### src/rtl/fetch_seq.sv
// Instruction-fetch sequencer: owns the PC, fetches over req/ack, holds the word for decode.
// Optional fetch address check enabled by defining FETCH_ADDR_CHECK_EN.
module fetch_seq #(
    parameter logic [31:0] RESET_PC = 32'h0000_3000,
    parameter logic [31:0] EXC_PC   = 32'h0000_4180
) (
    input  logic        clk_i,
    input  logic        reset_i,
    output logic        imem_req_o,
    output logic [31:0] imem_addr_o,
    input  logic        imem_ack_i,
    input  logic [31:0] imem_rdata_i,
    output logic        if_valid_o,
    output logic [31:0] if_instr_o,
    output logic [31:0] if_pc_o,
    output logic [31:0] if_pc_plus_4_o,
    input  logic        id_ready_i,
    input  logic        redirect_valid_i,
    input  logic [31:0] redirect_pc_i,
    output logic        exc_adel_o
);

`ifdef FETCH_ADDR_CHECK_EN
    typedef enum logic [1:0] {S_REQ, S_HOLD, S_ERR} state_e;

    function automatic logic addr_ok(input logic [31:0] a);
        return (a[1:0] == 2'b00) && (a >= 32'h0000_3000) && (a <= 32'h0000_6FFF);
    endfunction
`else
    typedef enum logic [1:0] {S_REQ, S_HOLD} state_e;
`endif

    state_e      state_q, state_d;
    logic [31:0] pc_q, pc_d;
    logic [31:0] instr_q, instr_d;
    logic [31:0] ifpc_q, ifpc_d;
    logic [31:0] next_pc;
    logic        load_pc;

    always_ff @(posedge clk_i or negedge reset_i) begin
        if (!reset_i) begin
            state_q <= S_REQ;
            pc_q    <= RESET_PC;
            instr_q <= '0;
            ifpc_q  <= RESET_PC;
        end else begin
            state_q <= state_d;
            pc_q    <= pc_d;
            instr_q <= instr_d;
            ifpc_q  <= ifpc_d;
        end
    end

    always_comb begin
        state_d = state_q;
        pc_d    = pc_q;
        instr_d = instr_q;
        ifpc_d  = ifpc_q;
        next_pc = pc_q + 32'd4;
        load_pc = 1'b0;
        // Redirect wins over everything: a concurrent ack is dropped, a concurrent accept adds nothing.
        if (redirect_valid_i) begin
            next_pc = redirect_pc_i;
            load_pc = 1'b1;
        end else begin
            case (state_q)
                S_REQ: if (imem_ack_i) begin
                    instr_d = imem_rdata_i;
                    ifpc_d  = pc_q;
                    state_d = S_HOLD;
                end
                S_HOLD: if (id_ready_i) load_pc = 1'b1;
`ifdef FETCH_ADDR_CHECK_EN
                S_ERR: begin
                    pc_d    = EXC_PC;
                    state_d = S_REQ;
                end
`endif
                default: state_d = S_REQ;
            endcase
        end
        if (load_pc) begin
            pc_d    = next_pc;
            state_d = S_REQ;
`ifdef FETCH_ADDR_CHECK_EN
            // A bad target is never loaded; ERR then vectors to the handler.
            if (!addr_ok(next_pc)) begin
                pc_d    = pc_q;
                state_d = S_ERR;
            end
`endif
        end
    end

    assign imem_req_o     = (state_q == S_REQ);
    assign imem_addr_o    = pc_q;
    assign if_valid_o     = (state_q == S_HOLD);
    assign if_instr_o     = instr_q;
    assign if_pc_o        = ifpc_q;
    assign if_pc_plus_4_o = ifpc_q + 32'd4;
`ifdef FETCH_ADDR_CHECK_EN
    assign exc_adel_o     = (state_q == S_ERR);
`else
    assign exc_adel_o     = 1'b0;
`endif

endmodule

### config.mk
export PLATFORM = asap7
export DESIGN_NAME = fetch_seq
export DESIGN_NICKNAME = d
export VERILOG_FILES = /design/src/rtl/fetch_seq.sv
export SDC_FILE = /design/constraint.sdc
export NUM_CORES = 1
export LEC_CHECK = 0
export BUFFER_PORTS_ARGS = -buffer_cell BUFx2_ASAP7_75t_R
export CAP_MARGIN = 20
export CORE_ASPECT_RATIO = 0.75
export CORE_MARGIN = 1
export CORE_UTILIZATION = 28
export CORNER = WC
export CTS_CLUSTER_SIZE = 16
export DETAILED_ROUTE_END_ITERATION = 8
export SLEW_MARGIN = 40
export SYNTH_ARGS = -nofsm -noshare
export SYNTH_HDL_FRONTEND = slang
export SYNTH_SLANG_ARGS = --single-unit
### constraint.sdc
# times in ps, capacitances in fF
create_clock -name clk_i -period 860 [get_ports clk_i]
set_clock_uncertainty 10 [all_clocks]
set_input_delay 258 -clock clk_i [delete_from_list [all_inputs] [get_ports clk_i]]
set_output_delay 258 -clock clk_i [all_outputs]
set_load 2 [all_outputs]
After elaboration in Yosys (flattened, before gate mapping):

Cells that the tools add are included.

* flip-flop bits (word level): 98
* input port bits: 69

* $add $sub $neg: 2
* equality and inequality tests: 4
* mux-type cells: 8
* bitwise operators: 1
* reduce and logical (&&, ||, !) cells: 3

Operators by type and width (count)
* $add A32 B3 Y32 const B: 2
* $mux W32: 1
* $mux W2: 3
* $reduce_and A3 Y1: 2
* $ne A2 B1 Y1 const B: 2
* $pmux W2 S2: 1
* $mux W1: 3
* $ne A3 B1 Y1 const B: 1
* $eq A2 B1 Y1 const B: 1
* $logic_not A2 Y1: 1
* $not A1 Y1: 1

Logic depth before layout (Yosys ltp):

Gate-level depths: netlist of run 1.

* depth in word-level cells: 5
* gate-level depth with buffers: 8
* gate-level depth less buffers: 5

Worst setup path after synthesis of run 1:

Ideal clock, no wire load.

* path kind: register to output
* start point: reg ifpc_q[2] (netlist: if_pc_o[2])
* end point: out if_pc_plus_4_o[29]
* arrival: 509.4 ps
* setup slack: 82.6 ps
* stages on the path, launching flop included: 8
* cell sequence: DFFASRHQNx1 OR5x1 OR5x1 BUFx3 OR3x1 BUFx3 OR4x1 XNOR2x1

* longest elaborated chain between the ends: 1

RTL lines
* start: declaration: line 36 `logic [31:0] ifpc_q, ifpc_d;`
* start signal: assignment: line 50 `ifpc_q <= ifpc_d;`
* $add A32 B3 Y32: line 100 `assign if_pc_plus_4_o = ifpc_q + 32'd4;`
* end: declaration: line 16 `output logic [31:0] if_pc_plus_4_o,`

Every way passes these cells.

Worst setup path after layout of run 1:

* start point: reg ifpc_q[4] (netlist: if_pc_o[4])
* end point: out if_pc_plus_4_o[17]

The elaborated chain is that of the path after synthesis.

==> results of run 1 <==
## cell usage in the layout (no fill, tap or decap), types with 9 or more instances in the layout
cell	count
AND2x2	63
AO21x1	56
BUFx2	197
BUFx3	11
BUFx4	10
BUFx6f	11
DFFASRHQNx1	97
INVx1	100
NAND2x1	37
OA21x2	36
OAI21x1	15
OR2x2	9
OR3x1	28
OR4x1	24
TIEHIx1	97
XNOR2x2	29
## registers in the layout, indices dropped and copies added (netlist names)
signal and flops:
if_instr_o 32, if_pc_o 32, imem_addr_o 32, state_q 1
## metal layers
| layer | track usage [%] | up-vias | part of all wire [%] |
|---|---|---|---|
| M6 | 0 | 0 | 0 |
| M2 | 17.5 | 3377 | 43 |
| M1 | - | 2302 | - |
| M5 | 2.29 | 0 | 5.5 |
| M3 | 12.0 | 379 | 41 |
| M7 | 0 | - | 0 |
| M4 | 3.10 | 120 | 9.8 |
## what timing repair did
item	CTS	global route
setup buffers	8	0
gates resized for setup	21	5
pin swaps	12	7
setup endpoints to repair	14	19
## worst min-delay path, stage by stage (launching register included)
cell         delay (ps)
DFFASRHQNx1          92
NAND2x1              17
OA21x2               24
## synth_stat cells (2+ instances only)
library cell,instances
AND2x2,63
AND3x1,3
AO21x1,56
AO22x1,6
BUFx2,31
BUFx3,2
DFFASRHQNx1,97
INVx1,101
NAND2x1,37
NOR2x1,5
OA211x2,3
OA21x2,36
OAI21x1,15
OR2x2,9
OR3x1,30
OR4x1,24
OR5x1,8
XNOR2x1,5
XNOR2x2,29
## final cells by class
type	count	area (um^2)
fillers	1399	171
flip-flops and latches	97	36.8
multi-input cells	334	34.1
repair buffers	227	19.0
inverters	101	4.43
tie cells	98	4.29
well taps	106	3.09
clock buffers	13	1.55
clock inverters	3	0.262
## kinds of logic after synthesis
kind of cell | count (synthesis)
buffers and inverters | 134
other | 2
XOR/XNOR | 35
flip-flops | 97
AO/OA/AOI/OAI | 119
AND/OR/NAND/NOR | 180
## power breakdown
part	switching (mW)	leakage (nW)	internal, mW
sequential	0.0132	236	0.107
combinational	0.0562	732	0.0590
clock	0.0356	30.9	0.0270
## metrics by stage
step	total power, mW	util [%]	setup TNS (ps)	setup WS, ps	hold WS [ps]
floorplan	0.193	-	0	82.6	90.4
global placement	0.234	35.7	0	60.3	91.8
detailed placement	0.235	35.9	0	52.8	92.2
CTS	0.300	37.0	-122	-18.9	86.7
global route	0.312	37.7	-415	-37.1	89.4
finish	0.299	37.7	-40.0	-11.5	85.7
## final timing paths
kind                                     start            endpoint  slack (ps)  cells past startpoint
worst max-delay path                if_pc_o[4]  if_pc_plus_4_o[17]         -12                      7
worst min-delay path            imem_addr_o[1]          if_pc_o[1]          86                      2
worst max register to register  imem_addr_o[6]     imem_addr_o[31]         305                      7
worst min register to register  imem_addr_o[1]          if_pc_o[1]          86                      2
max in group asynchronous              reset_i       if_instr_o[3]         499                      5
min in group asynchronous              reset_i       if_instr_o[7]         141                      1
==> results by group, run 1 <==
STA
  – Fin crit period: 872 ps
  – Final Hold Violating Endpoints: 0
  – Fmax: 1150 MHz
  – Final Cycle Share: 101%
  – Final worst setup slack: -11.5 ps
  – Slew margin rel.: 57.5%
  – Setup violators final: 7
  – Slew at the pin with the worst max-slew slack: 136 ps
  – Slew Limit Fails: 0
  – RSZ-0062 raised after global routing: yes

Logic synthesis
  – Syn_area_per_cell: 0.137 um^2
  – Adder-cell share of the synthesized area: 0%
  – Post-Synthesis Cell Area: 77.8 um^2
  – Post-synthesis compound-gate area fraction: 15.4%
  – Count of different cell masters after synthesis: 26
  – Sequential share of the synthesized area: 47.3%
  – Top-area cell type share of the netlist area: 47.3%
  – Top cells by area, synth: DFFASRHQNx1, AND2x2, AO21x1, XNOR2x2, INVx1
  – Yosys Warn Count: 1
  – XOR/XNOR Fraction of Synth Area: 7.31%
  – Simple-gate share of the synthesized area: 21.1%
  – Largest family of logic cells by synthesized area: simple AND/OR/NAND/NOR gates
  – Synth area leader: DFFASRHQNx1
  – Asr flop ratio synth: 100%
  – Most used flip-flop cell after synthesis: DFFASRHQNx1
  – Syn Inst Count: 567
  – Register bit count reported by yosys: 97

Detailed routing
  – WL per Instance: 2.09 um
  – WL final: 2050 um
  – Routed M4 length: 201 um
  – Initial DRC count: 86
  – Via Count: 6178
  – TritonRoute pass-1 iters: 4
  – M3 WL: 844 um
  – DRC: 0
  – Routed vias/inst: 6.31
  – Routed M2 length: 889 um
  – Post-route ant nets: 0

Power
  – P_leak: 999 nW
  – Worst VDD drop: 0.954 mV
  – Pwr per Cell Area: 2890 mW/mm^2

Global route
  – First-pass GRT wire length: 3060 um
  – Overflow after GRT: 0
  – Vias in the first global route: 5583
  – Largest net degree at the start of global routing: 81
  – Overall Global Routing Usage: 7.05%

Run status
  – Failing checks: setup timing
  – Status: finished, violations left

Setup path
  – Startpoint types: flip-flop
  – WS Path Type: reg -> out
  – Buffers & Inverters on Critical Path: 2
  – Worst EP arrival: 604 ps
  – CP Cell Sequence: OR5x1, OR5x1, BUFx3, OR3x1, OR3x1, XNOR2x2, BUFx6f
  – Crit path max-delay family: simple AND/OR/NAND/NOR gates
  – CP required: 592 ps
  – Highest-delay cell along the critical path: DFFASRHQNx1
  – Peak fanout along the critical path: 3
  – Max stage delay on crit path: 105 ps
  – CP endpoint kind: output port

Die
  – # IOs: 200
  – Starting density of the core: 28.4%
  – Die footprint: 349 um^2
  – Core area: 274 um^2
  – Rows: 53
  – Height of the die: 16.4 um
  – Die Wd: 21.2 um

Clock network
  – Reg clk slew, reported paths: 44 ps
  – Clock Latency Late Sink: 99 ps
  – CTS Buffer Depth: 2
  – CTS Buf Count: 9
  – H-tree depth: 3
  – Num Clock Sinks: 97
  – CTS tree: done
  – CTS root buf: BUFx4
  – Hold_buf cts: 0

Cells and area
  – Non-filler cells, final: 979
  – Area delta synth->final: 33.0%
  – Nets@finish: 937
  – Ant diodes: 0
  – Post-route cell area: 104 um^2
  – Share of cells above drive strength 1: 44.4%

Place
  – Post-Place Cells: 949
  – Port bufs: 198
  – Post-DP Area: 98.6 um^2
  – GP Congestion: 0.553
  – Post-DP HPWL: 1580 um

Flow run
  – Max cap viols: 0

Hold path
  – Worst hold path class: reg -> reg
(Power assumes the default switching activity.)
==> run 2: changes to the inputs <==
- clock period: 860 -> 770 ps (I/O delays scaled with it)
==> run 2 against run 1 <==
Effect of this change:
- the run still ends with setup timing unresolved
- count of clock-buffer cells in the layout shrank 1
- setup slack lost 67 ps
- first-iteration DRC count grew 2.3%
- largest power group is now combinational logic
- total power grew 12%
- sequential power grew 11%
- global-route usage grew 0.056 points
- via count shrank 0.23%
- critical path depth is the same
- critical endpoint is now if_pc_plus_4_o[31]
- largest cell class unchanged
- non-clock buffer count grew 9
- clock power grew 5.1%
==> results by group, run 2 (synthesized netlist as in run 1, its figures left out) <==
Run status
  – Status: finished, violations left (unchanged)
  – Failing checks: setup timing (unchanged)

STA
  – Fin crit period: 848 ps
  – Final worst setup slack: -78.2 ps (was -11.5 ps)
  – Fmax: 1180 MHz
  – Setup TNS Final: -1090 ps (was -40.0 ps)
  – RSZ-0062 raised after global routing: yes (unchanged)
  – Final Hold Violating Endpoints: 0 (unchanged)
  – Slew Limit Fails: 0 (unchanged)
  – Slew at the pin with the worst max-slew slack: 171 ps (was 136 ps)
  – Slew margin rel.: 46.6% (was 57.5%)
  – Final Cycle Share: 110%
  – Min Hold Slack: 82.6 ps (was 85.7 ps)
  – Setup violators final: 21 (was 7)

Setup path
  – R2r startpoint: imem_addr_o[6] (unchanged)
  – Highest-delay cell along the critical path: DFFASRHQNx1 (unchanged)
  – Worst Setup EP: if_pc_plus_4_o[31] (was if_pc_plus_4_o[17])
  – Crit path from: if_pc_o[2] (was if_pc_o[4])
  – CP endpoint kind: output port (unchanged)
  – FF-to-FF setup slack: 210 ps (was 305 ps)
  – Worst EP arrival: 607 ps (was 604 ps)
  – Max stage delay on crit path: 99 ps (was 105 ps)
  – CP required: 529 ps (was 592 ps)
  – Worst r2r path cells: 7 (unchanged)
  – CP Cell Sequence: OR5x1, OR5x1, BUFx6f, OR3x2, OR4x1, XNOR2x1, BUFx3 (was OR5x1, OR5x1, BUFx3, OR3x1, OR3x1, XNOR2x2, BUFx6f)
  – Startpoint types: flip-flop (unchanged)
  – Worst r2r dst: imem_addr_o[31] (unchanged)
  – Crit path top cell by count: OR5x1
  – Peak fanout along the critical path: 7 (was 3)
  – WS Path Type: reg -> out (unchanged)

Detailed routing
  – Routed vias/inst: 6.25 (was 6.31)
  – WL per Instance: 2.08 um (was 2.09 um)
  – Initial DRC count: 88 (was 86)
  – Via Count: 6164 (was 6178)
  – DRC: 0 (unchanged)
  – TritonRoute pass-1 iters: 4 (unchanged)
  – WL final: 2050 um (about the same)
  – Post-route ant nets: 0 (unchanged)

Clock network
  – CTS Buf Count: 9 (unchanged)
  – CTS tree: done (unchanged)
  – H-tree depth: 3 (unchanged)
  – Hold_buf cts: 0 (unchanged)
  – Clock Latency Late Sink: 99 ps (about the same)
  – Num Clock Sinks: 97 (unchanged)
  – CTS root buf: BUFx4 (unchanged)
  – Reg clk slew, reported paths: 44 ps (about the same)
  – CTS Buffer Depth: 2 (unchanged)

Power
  – Worst VDD drop: 0.920 mV (was 0.954 mV)
  – Pwr per Cell Area: 3200 mW/mm^2 (was 2890 mW/mm^2)
  – P_leak: 1030 nW (was 999 nW)
  – Final total power: 0.335 mW (was 0.299 mW)

Place
  – Post-Place Cells: 959 (was 949)
  – Post-DP HPWL: 1640 um (was 1580 um)
  – Pre-CTS setup slack: 1.45 ps (was 52.8 ps)
  – Port bufs: 198 (unchanged)
  – GP Congestion: 0.551 (was 0.553)
  – Post-DP Area: 100 um^2 (was 98.6 um^2)

Die
  – Starting density of the core: 28.4% (unchanged)
  – Core area: 274 um^2 (unchanged)
  – Rows: 53 (unchanged)
  – Height of the die: 16.4 um (unchanged)
  – Die footprint: 349 um^2 (unchanged)
  – Die Wd: 21.2 um (unchanged)
  – # IOs: 200 (unchanged)

Global route
  – Overall Global Routing Usage: 7.11% (was 7.05%)
  – First-pass GRT wire length: 3070 um (was 3060 um)
  – Largest net degree at the start of global routing: 49 (was 81)
  – Overflow after GRT: 0 (unchanged)
  – Vias in the first global route: 5727 (was 5583)

Hold path
  – Worst hold path class: reg -> reg (unchanged)

Cells and area
  – Share of cells above drive strength 1: 45.1% (was 44.4%)
  – Most common cell after layout, fill and taps aside: BUFx2 (unchanged)
  – Non-filler cells, final: 987 (was 979)
  – Post-route cell area: 105 um^2 (was 104 um^2)
  – Nets@finish: 946 (was 937)
  – Ant diodes: 0 (unchanged)
  – Final Core Density: 38.1% (was 37.7%)
  – Commonest non-fill, non-tap cells in the layout: BUFx2, INVx1, DFFASRHQNx1, TIEHIx1, AND2x2 (unchanged)
  – Area delta synth->final: 34.4% (was 33.0%)

Flow run
  – Max cap viols: 0 (unchanged)
-- run 2: timing repair --
item,4_1_cts,5_1_grt
pin swaps,21,13
gates resized for setup,48,3
endpoints found under the setup margin,21,21
setup buffers,11,1
-- run 2: per-layer routing --
metal	vias up	track usage, %	part of all wire, %	routed length [um]
M3	392	12.1	41	850
M2	3323	17.0	42	855
M6	0	0	0	0
M5	2	2.67	5.9	120
M7	-	0	0	0
M1	2321	-	-	-
M4	126	3.46	11	225
-- run 2: layout make-up --
type                       count  area [um^2]
sequential                    97         36.8
timing repair buffer         236         20.1
inverter                     101         4.43
tie                           98         4.29
fill                        1383          170
clock inverter                 3        0.292
tap                          106         3.09
multi-input combinational    334         34.2
clock buffer                  12         1.37
-- run 2: worst min-delay path by stage --
stage,from,end,slack [ps],cells after the start
2_1_floorplan,imem_addr_o[0],if_pc_o[0],90,2
3_3_place_gp,imem_addr_o[1],if_pc_o[1],92,2
3_5_place_dp,if_instr_o[20],if_instr_o[20],92,2
4_1_cts,imem_addr_o[31],if_pc_o[31],86,2
5_1_grt,imem_addr_o[1],if_pc_o[1],90,2
6_report,imem_addr_o[1],if_pc_o[1],83,2
-- run 2: critical path, delay by kind of cell (launching register included) --
kind	cells	cell delay (ps)
simple gates	4	306
flops	1	99
buf+inv	2	68
xor+xnor	1	34
-- run 2: report_power, final --
part	total (mW)	internal (mW)	leakage (nW)	switching [mW]
Clock	0.0658	0.0270	28.3	0.0387
Combinational	0.135	0.0695	763	0.0645
Sequential	0.134	0.120	236	0.0139
